--- src/rtl/alu_seq_pkg.sv ---
// Shared constants and types for the ALU sequencer and its register file.
package alu_seq_pkg;

  localparam int DATA_W = 8;
  localparam int REG_N  = 4;
  localparam int ADDR_W = 2;
  localparam int CNT_W  = 4;

  localparam logic [2:0] OP_AND = 3'd0;
  localparam logic [2:0] OP_XOR = 3'd1;
  localparam logic [2:0] OP_ADD = 3'd2;
  localparam logic [2:0] OP_CSL = 3'd3;
  localparam logic [2:0] OP_LDI = 3'd4;
  localparam logic [2:0] OP_RD  = 3'd5;

  typedef enum logic [1:0] {
    IDLE = 2'd0,
    EXEC = 2'd1,
    DONE = 2'd2
  } state_e;

  // Opcodes 0..3 go through the external ALU; their low bits are the ALU select.
  function automatic logic is_alu_op(input logic [2:0] op);
    return (op[2] == 1'b0);
  endfunction

endpackage

--- src/rtl/seq_regfile.sv ---
// 4x8 register file: two combinational read ports, one synchronous write port,
// cleared by the synchronous reset.
module seq_regfile
  import alu_seq_pkg::*;
(
  input  logic              clk,
  input  logic              rst,
  input  logic [ADDR_W-1:0] ra_i,
  input  logic [ADDR_W-1:0] rb_i,
  output logic [DATA_W-1:0] a_o,
  output logic [DATA_W-1:0] b_o,
  input  logic              we_i,
  input  logic [ADDR_W-1:0] wa_i,
  input  logic [DATA_W-1:0] wd_i
);

  logic [DATA_W-1:0] regs_q [REG_N];

  // Storage update: clear everything on reset, otherwise a single write per edge.
  always_ff @(posedge clk) begin
    if (rst) begin
      for (int i = 0; i < REG_N; i++) begin
        regs_q[i] <= '0;
      end
    end else if (we_i) begin
      regs_q[wa_i] <= wd_i;
    end
  end

  assign a_o = regs_q[ra_i];
  assign b_o = regs_q[rb_i];

endmodule

--- src/rtl/alu_sequencer.sv ---
// Multi-cycle controller for an external combinational 8-bit ALU.
// Handshake: a command transfers on a rising edge where CmdValid and CmdReady
// are both high; CmdReady depends only on the FSM state (high in IDLE), never
// on CmdValid, and command fields are only sampled on that transfer edge.
module alu_sequencer
  import alu_seq_pkg::*;
#(
  parameter int ALU_WAIT = 1
) (
  input  logic              clk,
  input  logic              rst,
  input  logic              CmdValid,
  output logic              CmdReady,
  input  logic [2:0]        CmdOp,
  input  logic [ADDR_W-1:0] CmdRd,
  input  logic [ADDR_W-1:0] CmdRa,
  input  logic [ADDR_W-1:0] CmdRb,
  input  logic [DATA_W-1:0] CmdImm,
  input  logic [CNT_W-1:0]  CmdRep,
  output logic [DATA_W-1:0] ALUinA,
  output logic [DATA_W-1:0] ALUinB,
  output logic [1:0]        InsSel,
  input  logic [DATA_W-1:0] ALUout,
  input  logic              CO,
  input  logic              Z,
  output logic              DoneValid,
  output logic [DATA_W-1:0] Result,
  output logic              FlagC,
  output logic              FlagZ,
  output logic              Err,
  output logic              Busy,
  output state_e            DbgState
);

  // Settle counter restarts here so each ALU evaluation is held ALU_WAIT cycles.
  localparam logic [CNT_W-1:0] WAIT_RELOAD = CNT_W'(ALU_WAIT - 1);

  state_e            state_q, state_d;
  logic [DATA_W-1:0] alu_a_q, alu_b_q, result_q;
  logic [1:0]        ins_sel_q;
  logic [ADDR_W-1:0] rd_q;
  logic [CNT_W-1:0]  rep_q, wait_q;
  logic              flag_c_q, flag_z_q, err_q;

  logic [DATA_W-1:0] rf_a, rf_b, rf_wd;
  logic [ADDR_W-1:0] rf_wa;
  logic              rf_we;

  logic accept, is_alu, is_ldi, is_rd, is_bad, wb_fire, last_fire;

  assign accept    = CmdValid && (state_q == IDLE);
  assign is_alu    = is_alu_op(CmdOp);
  assign is_ldi    = (CmdOp == OP_LDI);
  assign is_rd     = (CmdOp == OP_RD);
  assign is_bad    = CmdOp[2] && CmdOp[1];
  // Write-back happens once the settle counter has run out for this iteration.
  assign wb_fire   = (state_q == EXEC) && (wait_q == '0);
  assign last_fire = wb_fire && (rep_q == '0);

  seq_regfile u_regfile (
    .clk  (clk),
    .rst  (rst),
    .ra_i (CmdRa),
    .rb_i (CmdRb),
    .a_o  (rf_a),
    .b_o  (rf_b),
    .we_i (rf_we),
    .wa_i (rf_wa),
    .wd_i (rf_wd)
  );

  // State register.
  always_ff @(posedge clk) begin
    if (rst) begin
      state_q <= IDLE;
    end else begin
      state_q <= state_d;
    end
  end

  // Next-state logic: ALU ops run through EXEC, everything else goes straight to DONE.
  always_comb begin
    state_d = state_q;
    case (state_q)
      IDLE: begin
        if (accept) begin
          state_d = is_alu ? EXEC : DONE;
        end
      end
      EXEC: begin
        if (last_fire) begin
          state_d = DONE;
        end
      end
      DONE:    state_d = IDLE;
      default: state_d = IDLE;
    endcase
  end

  // Register-file write select: ALU write-back in EXEC, immediate load on accept.
  always_comb begin
    rf_we = 1'b0;
    rf_wa = CmdRd;
    rf_wd = CmdImm;
    if (wb_fire) begin
      rf_we = 1'b1;
      rf_wa = rd_q;
      rf_wd = ALUout;
    end else if (accept && is_ldi) begin
      rf_we = 1'b1;
    end
  end

  // Datapath: operand capture, settle counting, iteration chaining, flags and result.
  always_ff @(posedge clk) begin
    if (rst) begin
      alu_a_q   <= '0;
      alu_b_q   <= '0;
      ins_sel_q <= '0;
      rd_q      <= '0;
      rep_q     <= '0;
      wait_q    <= '0;
      flag_c_q  <= 1'b0;
      flag_z_q  <= 1'b0;
      result_q  <= '0;
      err_q     <= 1'b0;
    end else if (accept) begin
      err_q <= is_bad;
      if (is_alu) begin
        alu_a_q   <= rf_a;
        alu_b_q   <= rf_b;
        ins_sel_q <= CmdOp[1:0];
        rd_q      <= CmdRd;
        rep_q     <= CmdRep;
        wait_q    <= WAIT_RELOAD;
      end
      if (is_ldi) begin
        flag_z_q <= (CmdImm == '0);
        result_q <= CmdImm;
      end
      if (is_rd) begin
        result_q <= rf_a;
      end
    end else if (state_q == EXEC) begin
      if (wait_q != '0) begin
        wait_q <= wait_q - CNT_W'(1);
      end else begin
        flag_c_q <= CO;
        flag_z_q <= Z;
        result_q <= ALUout;
        // B stays as captured so a destination aliasing Rb does not disturb later iterations.
        if (rep_q != '0) begin
          alu_a_q <= ALUout;
          rep_q   <= rep_q - CNT_W'(1);
          wait_q  <= WAIT_RELOAD;
        end
      end
    end
  end

  assign CmdReady  = (state_q == IDLE);
  assign Busy      = (state_q != IDLE);
  assign DoneValid = (state_q == DONE);
  assign Err       = (state_q == DONE) && err_q;
  assign ALUinA    = alu_a_q;
  assign ALUinB    = alu_b_q;
  assign InsSel    = ins_sel_q;
  assign Result    = result_q;
  assign FlagC     = flag_c_q;
  assign FlagZ     = flag_z_q;
  assign DbgState  = state_q;

endmodule

--- config.mk ---
export PLATFORM = ihp-sg13g2
export DESIGN_NAME = alu_sequencer
export DESIGN_NICKNAME = d
export VERILOG_FILES = /design/src/rtl/alu_seq_pkg.sv /design/src/rtl/seq_regfile.sv /design/src/rtl/alu_sequencer.sv
export SDC_FILE = /design/constraint.sdc
export NUM_CORES = 1
export LEC_CHECK = 0
export BUFFER_PORTS_ARGS = -buffer_cell sg13g2_buf_2
export CAP_MARGIN = 20
export CORE_MARGIN = 30
export CORE_UTILIZATION = 52
export DETAILED_ROUTE_END_ITERATION = 6
export PLACE_DENSITY = 0.78
export SLEW_MARGIN = 5
export SYNTH_ARGS = -nofsm -noshare
export SYNTH_HDL_FRONTEND = slang
export SYNTH_SLANG_ARGS = --single-unit
--- constraint.sdc ---
create_clock -name clk -period 1.1 [get_ports clk]
set_input_delay 0.22 -clock clk [delete_from_list [all_inputs] [get_ports clk]]
set_output_delay 0.22 -clock clk [all_outputs]
set_load 0.01 [all_outputs]
==> summary.md, run 1 <==
| Metric | Value |
|---|---|
| Cells taking the most area after synthesis | `dfrbpq_1 (48%), mux2_1 (8.6%), mux4_1 (8.3%)` |
| Multiplexer area fraction after synthesis | `0.169` |
| Wire length of the first global-routing pass | `about 26 mm` |
| Lkg Pwr | `306 nW` |
| Number of vias per cell after detailed routing | `5.89` |
| Class of the tightest hold or removal check | `in -> reg` |
| Max incr delay on CP | `0.23 ns` |
| Net count of the finished layout | `683` |
| Setup slack of the critical path after layout | `-0.193 ns` |
| Remaining global-route overflow | `0` |
| HPWL after detailed placement | `12.9 mm` |
| Post-route worst hold slack | `0.0542 ns` |
| Post-Syn Area | `0.00738 sq mm` |
| Final Critical Period | `1.29 ns` |
| Number of maximum-capacitance constraint violations | `0` |
| Initial antenna violation count | `0` |
| Outcome | `complete, but fails checks` |
| Area growth from synthesis to layout | `38.6%` |
| Core area | `0.0139 sq mm` |
| Final core area utilization | `0.736` |
| Post-synthesis share of cell area spent on xor and xnor gates | `0` |
| TritonRoute pass-1 iters | `5` |
| Dominant combinational cell family by area after synthesis | `multiplexers` |
| Slew Limit Headroom | `0.913` |
| DRC errors left | `0` |
| Maximum fanout along the worst path | `8` |
| Number of DRC markers in iteration 0 | `243` |
| Most numerous cell types in the synthesized netlist | `dfrbpq_1 (73), a21oi_1 (52), nand2_1 (49)` |
| Largest vdd supply drop | `7.39 mV` |
| Unrepaired setup endpoints after global routing | `yes` |
| Sequential share of the synthesized area | `0.485` |
| Overall global routing resource usage | `0.0736` |
| Final setup skew | `0.00576 ns` |
| Ratio of cells with drive above 1 in the final layout | `0.285` |
| Number of filler instances in the final layout | `between 500 and 600` |
| Inst Count DP | `just over 600` |
| Clock slew seen by the registers of the worst setup and hold paths | `0.04 ns` |
| Most frequently used flop master after synthesis | `dfrbpq_1` |
| Power per Cell Area | `around 650 mW/mm^2` |
| Largest net degree at the start of global routing | `17` |
| Y dimension of the die | `~180 um` |
| Overall power of the completed layout | `6.61 mW` |
| CP Capture Type | `flip-flop` |
| Total die area | `~0.032 sq mm` |
| Post-synthesis share of cell area spent on and, or, nand and nor gates | `0.159` |
| Final Slew Violations | `0` |
| Placer congestion estimate | `between 0.5 and 0.6` |
| Number of nets with antenna violations after routing | `0` |
| WL/cell | `26.9 um` |
| Kind of critical path | `reg -> reg` |
| Critical path data required time | `1.32 ns` |
| Count of H-tree levels built during CTS | `4` |
| Slowest stage cell, crit path | `a21o_2` |
| Synthesized-area fraction occupied by ao, oa, aoi and oai cells | `0.132` |
| Vias in the first global route | `around 3800` |
| Least-Margin Pin Slew | `0.219 ns` |
| Hold Path Cell Cnt | `3` |
| Startpoint class of the critical path | `flip-flop` |
| WL final | `around 18 mm` |
| Data arrival time of the critical path | `between 1.5 and 2 ns` |
| Number of max-fanout violations in the final report | `1` |
| Detailed-route via count | `3900` |
| Max Freq | `0.773 GHz` |
| Top cell type's share of synthesized area | `0.485` |
| Clock latency at the later pin of the worst-skew pair | `0.34 ns` |
| Placement row count | `31` |
| Top cell type by total area after synthesis | `dfrbpq_1` |
| Most instantiated library cell after synthesis | `dfrbpq_1` |
| Per-instance average area after synthesis | `17.8 sq um` |
| Family of cells with the greatest summed delay on the critical path | `compound AO/OA/AOI/OAI gates` |
| TritonCTS clock tree | `built` |
| Initial core utilization | `0.531` |
| Distinct cell type count after synthesis | `31` |
| Post-route non-filler standard cell count | `about 660` |
| Total Negative Setup Slacks | `-7.89 ns` |
| Number of clock buffers inserted by TritonCTS | `17` |
| R2R depth | `8` |
| Clock tree root buffer cell | `buf_4` |
| DIE WIDTH | `179 um` |
| Yosys synthesis warning count | `1` |
| Number of ports placed on the die boundary | `68` |
| Total count of hold-check failures in the final report | `0` |
| Tap cells | `0` |
| Port-buffer cells | `67` |
| Share of the clock period used by the worst path | `1.18` |
| Cell-by-cell trace of the critical path | `buf_2, or2_1, inv_4, buf_1, nand3_1, a21o_2, a221oi_1, a21o_1` |
| Antenna Diode Count | `0` |
| Failing checks | `fanout limit, setup timing` |
| WP buf/inv | `3` |
| Logic depth of the worst setup path including buffers | `8` |
| # setup viols final | `61` |
| Number of storage elements in the synthesis netlist | `73` |
| Gate count after technology mapping | `414` |
| Num Clock Sinks | `73` |
| Largest buffer count on any clock path | `2` |
[sequential cells by signal, summed over array words and instances, names as in the netlist]
name / cells
InsSel: 2
wait_q: 4
ALUinA: 8
rd_q: 2
rep_q: 4
ALUinB: 8
FlagZ: 1
FlagC: 1
Result: 8
err_q: 1
DbgState: 2
u_regfile.regs_q: 32
[final timing paths]
check                                start  slack, ns                     end
setup reg to reg  DbgState[0]$_SDFFE_PP0P_      -0.19  Result[1]$_SDFFE_PP0P_
hold reg to reg     ALUinB[0]$_SDFFE_PP0P_       0.30  ALUinB[0]$_SDFFE_PP0P_
hold / removal                          CO       0.05      FlagC$_SDFFE_PP0P_
setup / recovery  DbgState[0]$_SDFFE_PP0P_      -0.19  Result[1]$_SDFFE_PP0P_
[report_power, final]
group          total (mW)  internal (mW)  switching [mW]
clock network        1.96           1.20           0.764
logic               0.873          0.446           0.427
registers            3.78           3.73          0.0467
total                6.61           5.37            1.24
[worst reg2reg max path, stage by stage, from the launching register on]
cell and delay, ns:
dfrbpq_2 0.19, buf_2 0.08, or2_1 0.16, inv_4 0.07
buf_1 0.08, nand3_1 0.12, a21o_2 0.23, a221oi_1 0.15
a21o_1 0.11
[cell type report]
class | instances | area [sq um] | area share
clock inverters | 7 | 38.1 | 0.00373
tie cells | 73 | 530 | 0.0518
repair buffers | 176 | 1910 | 0.187
inverters | 25 | 142 | 0.0138
clock buffers | 25 | 450 | 0.0440
flip-flops and latches | 73 | 3580 | 0.350
multi-input cells | 283 | 3570 | 0.349
[per-stage QoR]
stage | area (sq um) | setup WS, ns
after floorplan | 7940 | -0.107
after global placement | 9080 | -0.160
after detailed placement | 9090 | -0.236
after CTS | 9880 | -0.137
after global routing | 10200 | -0.258
final | 10200 | -0.193
[placed cells by master, fill, tap and decap left out, drive strengths merged]
cell	netlist	final
a21oi	52	52
nor3	3	3
a21o	10	10
a221oi	10	10
inv	25	32
buf	32	201
nand3	5	5
nor2b	29	29
or4	1	1
nor4	7	7
nand4	3	3
mux2	35	35
and4	2	2
and3	2	2
a22oi	2	2
dfrbpq	73	73
mux4	16	16
nand2	51	51
nor2	20	20
o21ai	23	23
and2	3	3
nand3b	2	2
nand2b	4	4
tiehi	1	73
or2	3	3
[what timing repair did]
item | 4_1_cts | 5_1_grt
setup endpoints to repair | 65 | 75
setup buffers | 20 | 29
resized for setup | 30 | 56
endpoints found under the hold margin | 0 | 0
pin swaps | 8 | 27
hold buffers | 0 | 0
[kinds of logic after synthesis]
group           count (synthesis)
flops                          73
other cells                     1
compound gates                 97
mux                            51
buf+inv                        57
simple gates                  135
[metal layers]
metal | routed length [um] | vias to the layer above | track usage
Metal1 | - | 1936 | -
Metal2 | 9420 | 1790 | 0.193
Metal3 | 7350 | 170 | 0.111
Metal4 | 1000 | 4 | 0
Metal5 | 13 | - | 0
(Power assumes the default switching activity.)
==> run 2, diff against run 1 <==
--- a/config.mk
+++ b/config.mk
@@ -7,11 +7,12 @@
 export LEC_CHECK = 0
 export BUFFER_PORTS_ARGS = -buffer_cell sg13g2_buf_2
 export CAP_MARGIN = 20
-export CORE_MARGIN = 30
+export CORE_MARGIN = 24
 export CORE_UTILIZATION = 52
 export DETAILED_ROUTE_END_ITERATION = 6
 export PLACE_DENSITY = 0.78
 export SLEW_MARGIN = 5
 export SYNTH_ARGS = -nofsm -noshare
 export SYNTH_HDL_FRONTEND = slang
+export SYNTH_HIERARCHICAL = 1
 export SYNTH_SLANG_ARGS = --single-unit
==> summary.md, run 2 <==
| Metric | Value |
|---|---|
| Top register by number of flip-flops | `u_regfile/regs_q` |
| Max Freq | `0.704 GHz` |
| Placed cell areas | `just over 0.009 sq mm` |
| Final setup skew | `0.00575 ns` |
| R2R depth | `10` |
| Post-route worst hold slack | `0.0620 ns` |
| Y dimension of the die | `169 um` |
| Startpoint class of the critical path | `flip-flop` |
| Tap cells | `0` |
| Vias in the first global route | `roughly 3800` |
| Least-Margin Pin Slew | `0.244 ns` |
| DIE WIDTH | `169 um` |
| Distinct cell type count after synthesis | `36` |
| TritonRoute pass-1 iters | `4` |
| Total die area | `0.0286 sq mm` |
| Clock slew seen by the registers of the worst setup and hold paths | `approximately 0.04 ns` |
| Post-route non-filler standard cell count | `678` |
| Antenna Diode Count | `0` |
| Num Clock Sinks | `73` |
| Final core area utilization | `0.750` |
| Data arrival time of the critical path | `~1.6 ns` |
| Post-route design area | `0.0106 sq mm` |
| Top cell type by total area after synthesis | `dfrbpq_1` |
| Largest net degree at the start of global routing | `17` |
| Flip-flop count of the largest register, all copies and words added | `32` |
| Most numerous cell types in the synthesized netlist | `dfrbpq_1 (73), nor2_1 (40), mux2_1 (32)` |
| Number of storage elements in the synthesis netlist | `73` |
| Yosys synthesis warning count | `4` |
| TritonCTS clock tree | `built` |
| Worst setup path start | `DbgState[0]$_SDFFE_PP0P_` |
| Kind of critical path | `reg -> reg` |
| Cells taking the most area after synthesis | `dfrbpq_1 (47%), mux4_1 (8.0%), mux2_1 (7.6%)` |
| Highest-count cells in the layout ignoring fill and taps | `buf_2 (83), buf_1 (78), tiehi (73), dfrbpq_1 (71), buf_8 (43)` |
| Number of ports placed on the die boundary | `68` |
| Worst Setup EP | `rep_q[1]$_SDFFE_PP0P_` |
| Detailed-route via count | `4134` |
| Pre-CTS setup slack | `-0.227 ns` |
| Switching share of total power | `0.197` |
| Max incr delay on CP | `0.23 ns` |
| Number of clock buffers inserted by TritonCTS | `17` |
| R2R Setup Slk | `-0.32 ns` |
| Gate count after technology mapping | `414` |
| Largest buffer count on any clock path | `2` |
| Slew Limit Headroom | `0.903` |
| Unrepaired setup endpoints after global routing | `yes` |
| Remaining global-route overflow | `0` |
| Per-instance average area after synthesis | `18.4 sq um` |
| WL final | `~19 mm` |
| Share of the clock period used by the worst path | `1.29` |
| Wire length of the first global-routing pass | `about 27 mm` |
| Critical path data required time | `1.31 ns` |
| Cell mode on critical path | `buf_8` |
| Reg-to-reg critical path endpoint | `rep_q[1]$_SDFFE_PP0P_` |
| Most frequently used flop master after synthesis | `dfrbpq_1` |
| Failing checks | `fanout limit, setup timing` |
| Class of the tightest hold or removal check | `in -> reg` |
| Number of vias per cell after detailed routing | `6.10` |
| Final Slew Violations | `0` |
| Placer congestion estimate | `0.529` |
| Top cell type's share of synthesized area | `0.470` |
| Internal Dissipation | `5.52 mW` |
| Number of nets with antenna violations after routing | `0` |
| Initial core utilization | `0.537` |
| Maximum fanout along the worst path | `4` |
| Number of maximum-capacitance constraint violations | `0` |
| Clock latency at the later pin of the worst-skew pair | `about 0.34 ns` |
| Placement row count | `31` |
| Slowest stage cell, crit path | `dfrbpq_1` |
| Overall global routing resource usage | `0.0830` |
| Overall power of the completed layout | `a little under 7 mW` |
| Number of filler instances in the final layout | `574` |
| Area growth from synthesis to layout | `39.6%` |
| Largest vdd supply drop | `approximately 13 mV` |
| Outcome | `complete, but fails checks` |
| Setup slack of the critical path after layout | `-0.320 ns` |
| Port-buffer cells | `67` |
| Initial antenna violation count | `0` |
| Number of DRC markers in iteration 0 | `295` |
| Count of H-tree levels built during CTS | `4` |
| Cell-by-cell trace of the critical path | `nor2b_1, and2_2, buf_2, buf_8, buf_8, buf_16, a21oi_2, buf_1, o21ai_1, a21oi_1` |
| Clock tree root buffer cell | `buf_4` |
| CP Capture Type | `flip-flop` |
| HPWL after detailed placement | `13.3 mm` |
| WL/cell | `between 20 and 30 um` |
| Inst Count DP | `just over 600` |
| Relative contribution of combinational cells to total power | `0.158` |
| Net count of the finished layout | `699` |
| Number of max-fanout violations in the final report | `1` |
| Most instantiated library cell after synthesis | `dfrbpq_1` |
| # setup viols final | `68` |
| Core area | `0.0142 sq mm` |
| DRC errors left | `0` |
| Register area | `between 0.003 and 0.004 sq mm` |
| Lkg Pwr | `311 nW` |
| Sequential share of the synthesized area | `0.470` |
| Multi-input gate area in the final layout | `0.00379 sq mm` |
| Most common cell after layout, fill and taps aside | `buf_2` |
| Switching pwr | `1.35 mW` |
| Ratio of cells with drive above 1 in the final layout | `0.296` |
| Register share of total power | `0.550` |
| Clock share of power | `0.291` |
| Final Critical Period | `1.42 ns` |
| Total count of hold-check failures in the final report | `0` |
| Power per Cell Area | `647 mW/mm^2` |
| Post-Syn Area | `0.00762 sq mm` |
| Total Negative Setup Slacks | `-13.92 ns` |
| Worst flop-to-flop path startpoint | `DbgState[0]$_SDFFE_PP0P_` |
-- run 2: cell count changes after synthesis, sizes merged, moves of 8 or more --
cell and delta:
a21oi -26, a221oi -9, inv -18, nand2 -18
nand2b +9, nand3b +25, nor2 +21, nor2b -9
nor3 +23, o21ai +8
-- run 2: power groups by stage --
stage          sequential (mW)  clock [mW]  combinational [mW]
2_1_floorplan             3.82           0               0.519
3_3_place_gp              3.81           0               0.787
3_5_place_dp              3.82           0               0.810
4_1_cts                   3.78        2.01               0.890
5_1_grt                   3.79        2.15                1.16
6_report                  3.78        2.00                1.09
-- run 2: metal layers --
| metal | track usage | vias to the layer above | routed length, um |
|---|---|---|---|
| Metal1 | - | 1974 | - |
| Metal2 | 0.223 | 1944 | 10400 |
| Metal3 | 0.118 | 216 | 7470 |
| Metal4 | 0.00331 | 0 | 1580 |
| Metal5 | 0 | - | 0 |
-- run 2: how the worst min path moves through the flow --
stage / startpoint / depth (start not counted) / to / slack [ns]
final: CO / 3 / FlagC$_SDFFE_PP0P_ / 0.06
after global routing: CmdRd[0] / 3 / rd_q[0]$_SDFFE_PP0P_ / 0.02
after CTS: CO / 3 / FlagC$_SDFFE_PP0P_ / 0.04
after detailed placement: InsSel[0]$_SDFFE_PP0P_ / 2 / InsSel[0]$_SDFFE_PP0P_ / 0.29
after global placement: FlagC$_SDFFE_PP0P_ / 2 / FlagC$_SDFFE_PP0P_ / 0.28
after floorplan: err_q$_SDFFE_PP0P_ / 2 / err_q$_SDFFE_PP0P_ / 0.27
-- run 2: cell families after synthesis --
logic type | synth area share
other | 0.00191
and+or+nand+nor | 0.218
buffers and inverters | 0.0612
AOI/OAI and AO/OA | 0.0853
DFF | 0.470
muxes | 0.164
-- run 2: what timing repair did --
item	CTS	global route
setup endpoints to repair	69	74
setup buffers	17	33
hold buffers	0	0
resized for setup	30	73
pin swaps	12	40
-- run 2: area by class of cell --
class,instances,share of cell area
clock buffer,25,0.0423
sequential,73,0.337
multi-input combinational,299,0.357
inverter,7,0.00427
tie,73,0.0498
clock inverter,7,0.00358
timing repair buffer,194,0.206
-- run 2: critical path: cells and delay by family (launching register included) --
family | cells | cell delay [ns]
flip-flops | 1 | 0.23
AND/OR/NAND/NOR | 2 | 0.40
AO/OA/AOI/OAI | 3 | 0.27
buffers and inverters | 5 | 0.39
==> run 3, diff against run 2 <==
--- a/config.mk
+++ b/config.mk
@@ -14,5 +14,4 @@
 export SLEW_MARGIN = 5
 export SYNTH_ARGS = -nofsm -noshare
 export SYNTH_HDL_FRONTEND = slang
-export SYNTH_HIERARCHICAL = 1
 export SYNTH_SLANG_ARGS = --single-unit
==> summary.md, run 3 (same netlist as run 1, synthesis figures left out) <==
| Metric | Value |
|---|---|
| Failing checks | `fanout limit, setup timing` |
| Total die area | `0.0279 sq mm` |
| Flip-flop count of the largest register, all copies and words added | `32` |
| Placer congestion estimate | `roughly 0.55` |
| R2R depth | `8` |
| WL/cell | `25.9 um` |
| Remaining global-route overflow | `0` |
| Post-route design area | `between 0.009 and 0.01 sq mm` |
| Highest-count cells in the layout ignoring fill and taps | `buf_2 (90), tiehi (73), dfrbpq_1 (68), buf_1 (63), nand2_1 (44)` |
| Num Clock Sinks | `73` |
| Vias in the first global route | `roughly 3800` |
| Hold Path Cell Cnt | `3` |
| CP Capture Type | `flip-flop` |
| Ratio of cells with drive above 1 in the final layout | `0.253` |
| Reg-to-reg critical path endpoint | `Result[5]$_SDFFE_PP0P_` |
| Hold-critical path endpoint | `FlagC$_SDFFE_PP0P_` |
| Number of max-fanout violations in the final report | `1` |
| R2R Setup Slk | `-0.23 ns` |
| Number of vias per cell after detailed routing | `5.84` |
| Number of nets with antenna violations after routing | `0` |
| Clock latency at the later pin of the worst-skew pair | `0.33 ns` |
| Slowest stage cell, crit path | `a21o_2` |
| Wire length on Metal2 | `approximately 9 mm` |
| Hold path startpoint | `CO` |
| Kind of critical path | `reg -> reg` |
| Max Freq | `0.753 GHz` |
| DRC errors left | `0` |
| HPWL after detailed placement | `~13 mm` |
| Metal3 layer wire length in the routed design | `6.99 mm` |
| Cell mode on critical path | `buf_8` |
| TritonCTS clock tree | `built` |
| Startpoint class of the critical path | `flip-flop` |
| DIE WIDTH | `167 um` |
| WL final | `between 15 and 20 mm` |
| Max incr delay on CP | `around 0.25 ns` |
| Area growth from synthesis to layout | `34.7%` |
| Number of maximum-capacitance constraint violations | `0` |
| Core area | `0.0135 sq mm` |
| Largest buffer count on any clock path | `2` |
| Total Negative Setup Slacks | `-6.29 ns` |
| Count of H-tree levels built during CTS | `4` |
| Lkg Pwr | `295 nW` |
| Y dimension of the die | `167 um` |
| Antenna Diode Count | `0` |
| Clock slew seen by the registers of the worst setup and hold paths | `0.04 ns` |
| Top register by number of flip-flops | `u_regfile.regs_q` |
| Total Metal4 wirelength after detailed routing | `848 um` |
| Placement row count | `30` |
| Unrepaired setup endpoints after global routing | `yes` |
| CTS Hold Bufs | `0` |
| Worst flop-to-flop path startpoint | `DbgState[0]$_SDFFE_PP0P_` |
| Placed cell areas | `0.00907 sq mm` |
| Final setup skew | `0.00455 ns` |
| Maximum fanout along the worst path | `8` |
| Class of the tightest hold or removal check | `in -> reg` |
| Tap cells | `0` |
| TritonRoute pass-1 iters | `4` |
| Largest vdd supply drop | `13.4 mV` |
| Detailed-route via count | `3807` |
| Initial antenna violation count | `0` |
| Clock tree root buffer cell | `buf_4` |
| Least-Margin Pin Slew | `0.227 ns` |
| Critical path data required time | `~1.3 ns` |
| # setup viols final | `59` |
| Number of ports placed on the die boundary | `68` |
| Number of DRC markers in iteration 0 | `~220` |
| Most common cell after layout, fill and taps aside | `buf_2` |
| Cell-by-cell trace of the critical path | `buf_8, or2_1, inv_4, buf_8, nand3_1, a21o_2, a221oi_1, a21o_1` |
| Data arrival time of the critical path | `1.54 ns` |
| Wire length of the first global-routing pass | `around 26 mm` |
| Power per Cell Area | `around 660 mW/mm^2` |
| Number of filler instances in the final layout | `587` |
| Net count of the finished layout | `673` |
| Slew Limit Headroom | `0.909` |
| Total count of hold-check failures in the final report | `0` |
| Port-buffer cells | `67` |
| Outcome | `complete, but fails checks` |
| Initial core utilization | `0.546` |
| Overall global routing resource usage | `0.0808` |
| Final Slew Violations | `0` |
| Setup slack of the critical path after layout | `-0.227 ns` |
| Final Critical Period | `1.33 ns` |
| Largest net degree at the start of global routing | `17` |
| Share of the clock period used by the worst path | `1.21` |
| Number of clock buffers inserted by TritonCTS | `17` |
[run 3: changes by cell type in the layout (fill, tap and decap cells not counted), sizes merged, moves of 18 or more]
cell,change
a21oi,+26
nor3,-23
nor2,-21
inv,+18
buf,-28
nand2,+18
nand3b,-25
[run 3: where the power goes]
| part | internal (mW) | switching (mW) |
|---|---|---|
| clock | 1.20 | 0.772 |
| sequential | 3.73 | 0.0458 |
| combinational | 0.422 | 0.417 |
[run 3: what timing repair did]
item / CTS / global route
hold endpoints to repair: 0 / 0
endpoints found under the setup margin: 65 / 73
resized for setup: 22 / 30
setup buffers: 8 / 14
pin swaps: 17 / 13
[run 3: final cells by class]
| cell class | count | area [sq um] | area share |
|---|---|---|---|
| Clock buffer | 25 | 450 | 0.0453 |
| Tie cell | 73 | 530 | 0.0533 |
| Inverter | 25 | 142 | 0.0142 |
| Timing Repair Buffer | 166 | 1690 | 0.170 |
| Clock inverter | 7 | 38.1 | 0.00384 |
| Sequential cell | 73 | 3590 | 0.361 |
| Multi-Input combinational cell | 283 | 3500 | 0.352 |
[run 3: metrics by stage]
step | setup slack, ns | util | cells | hold WS, ns | power (mW)
global route | -0.288 | 0.736 | 652 | 0.0382 | 6.82
CTS | -0.106 | 0.719 | 641 | 0.0527 | 6.54
detailed placement | -0.204 | 0.672 | 602 | 0.291 | 4.55
finish | -0.227 | 0.736 | 652 | 0.0677 | 6.58
floorplan | -0.107 | - | 486 | 0.272 | 4.23
global placement | -0.182 | 0.672 | 602 | 0.285 | 4.52
[run 3: worst max-delay path: cells and delay by family, from the launching register on]
family | cells | cell delay, ns
AO/OA/AOI/OAI | 3 | 0.53
buffers and inverters | 3 | 0.22
flip-flops | 1 | 0.20
AND/OR/NAND/NOR | 2 | 0.28
[run 3: worst max path at each step]
stage | slack [ns] | to | start
6_report | -0.23 | Result[5]$_SDFFE_PP0P_ | DbgState[0]$_SDFFE_PP0P_
3_3_place_gp | -0.18 | Result[4]$_SDFFE_PP0P_ | CmdOp[2]
4_1_cts | -0.11 | u_regfile.regs_q[3][5]$_DFFE_PP_ | wait_q[1]$_SDFFE_PP0P_
2_1_floorplan | -0.11 | u_regfile.regs_q[1][0]$_SDFFCE_PN0P_ | wait_q[1]$_SDFFE_PP0P_
3_5_place_dp | -0.20 | Result[5]$_SDFFE_PP0P_ | CmdOp[2]
5_1_grt | -0.29 | Result[5]$_SDFFE_PP0P_ | DbgState[0]$_SDFFE_PP0P_
[run 3: layer usage]
layer | global-route usage | share of wire
Metal2 | 0.211 | 0.53
Metal3 | 0.121 | 0.41
Metal4 | 0.00223 | 0.050
Metal5 | 0 | 0.0016
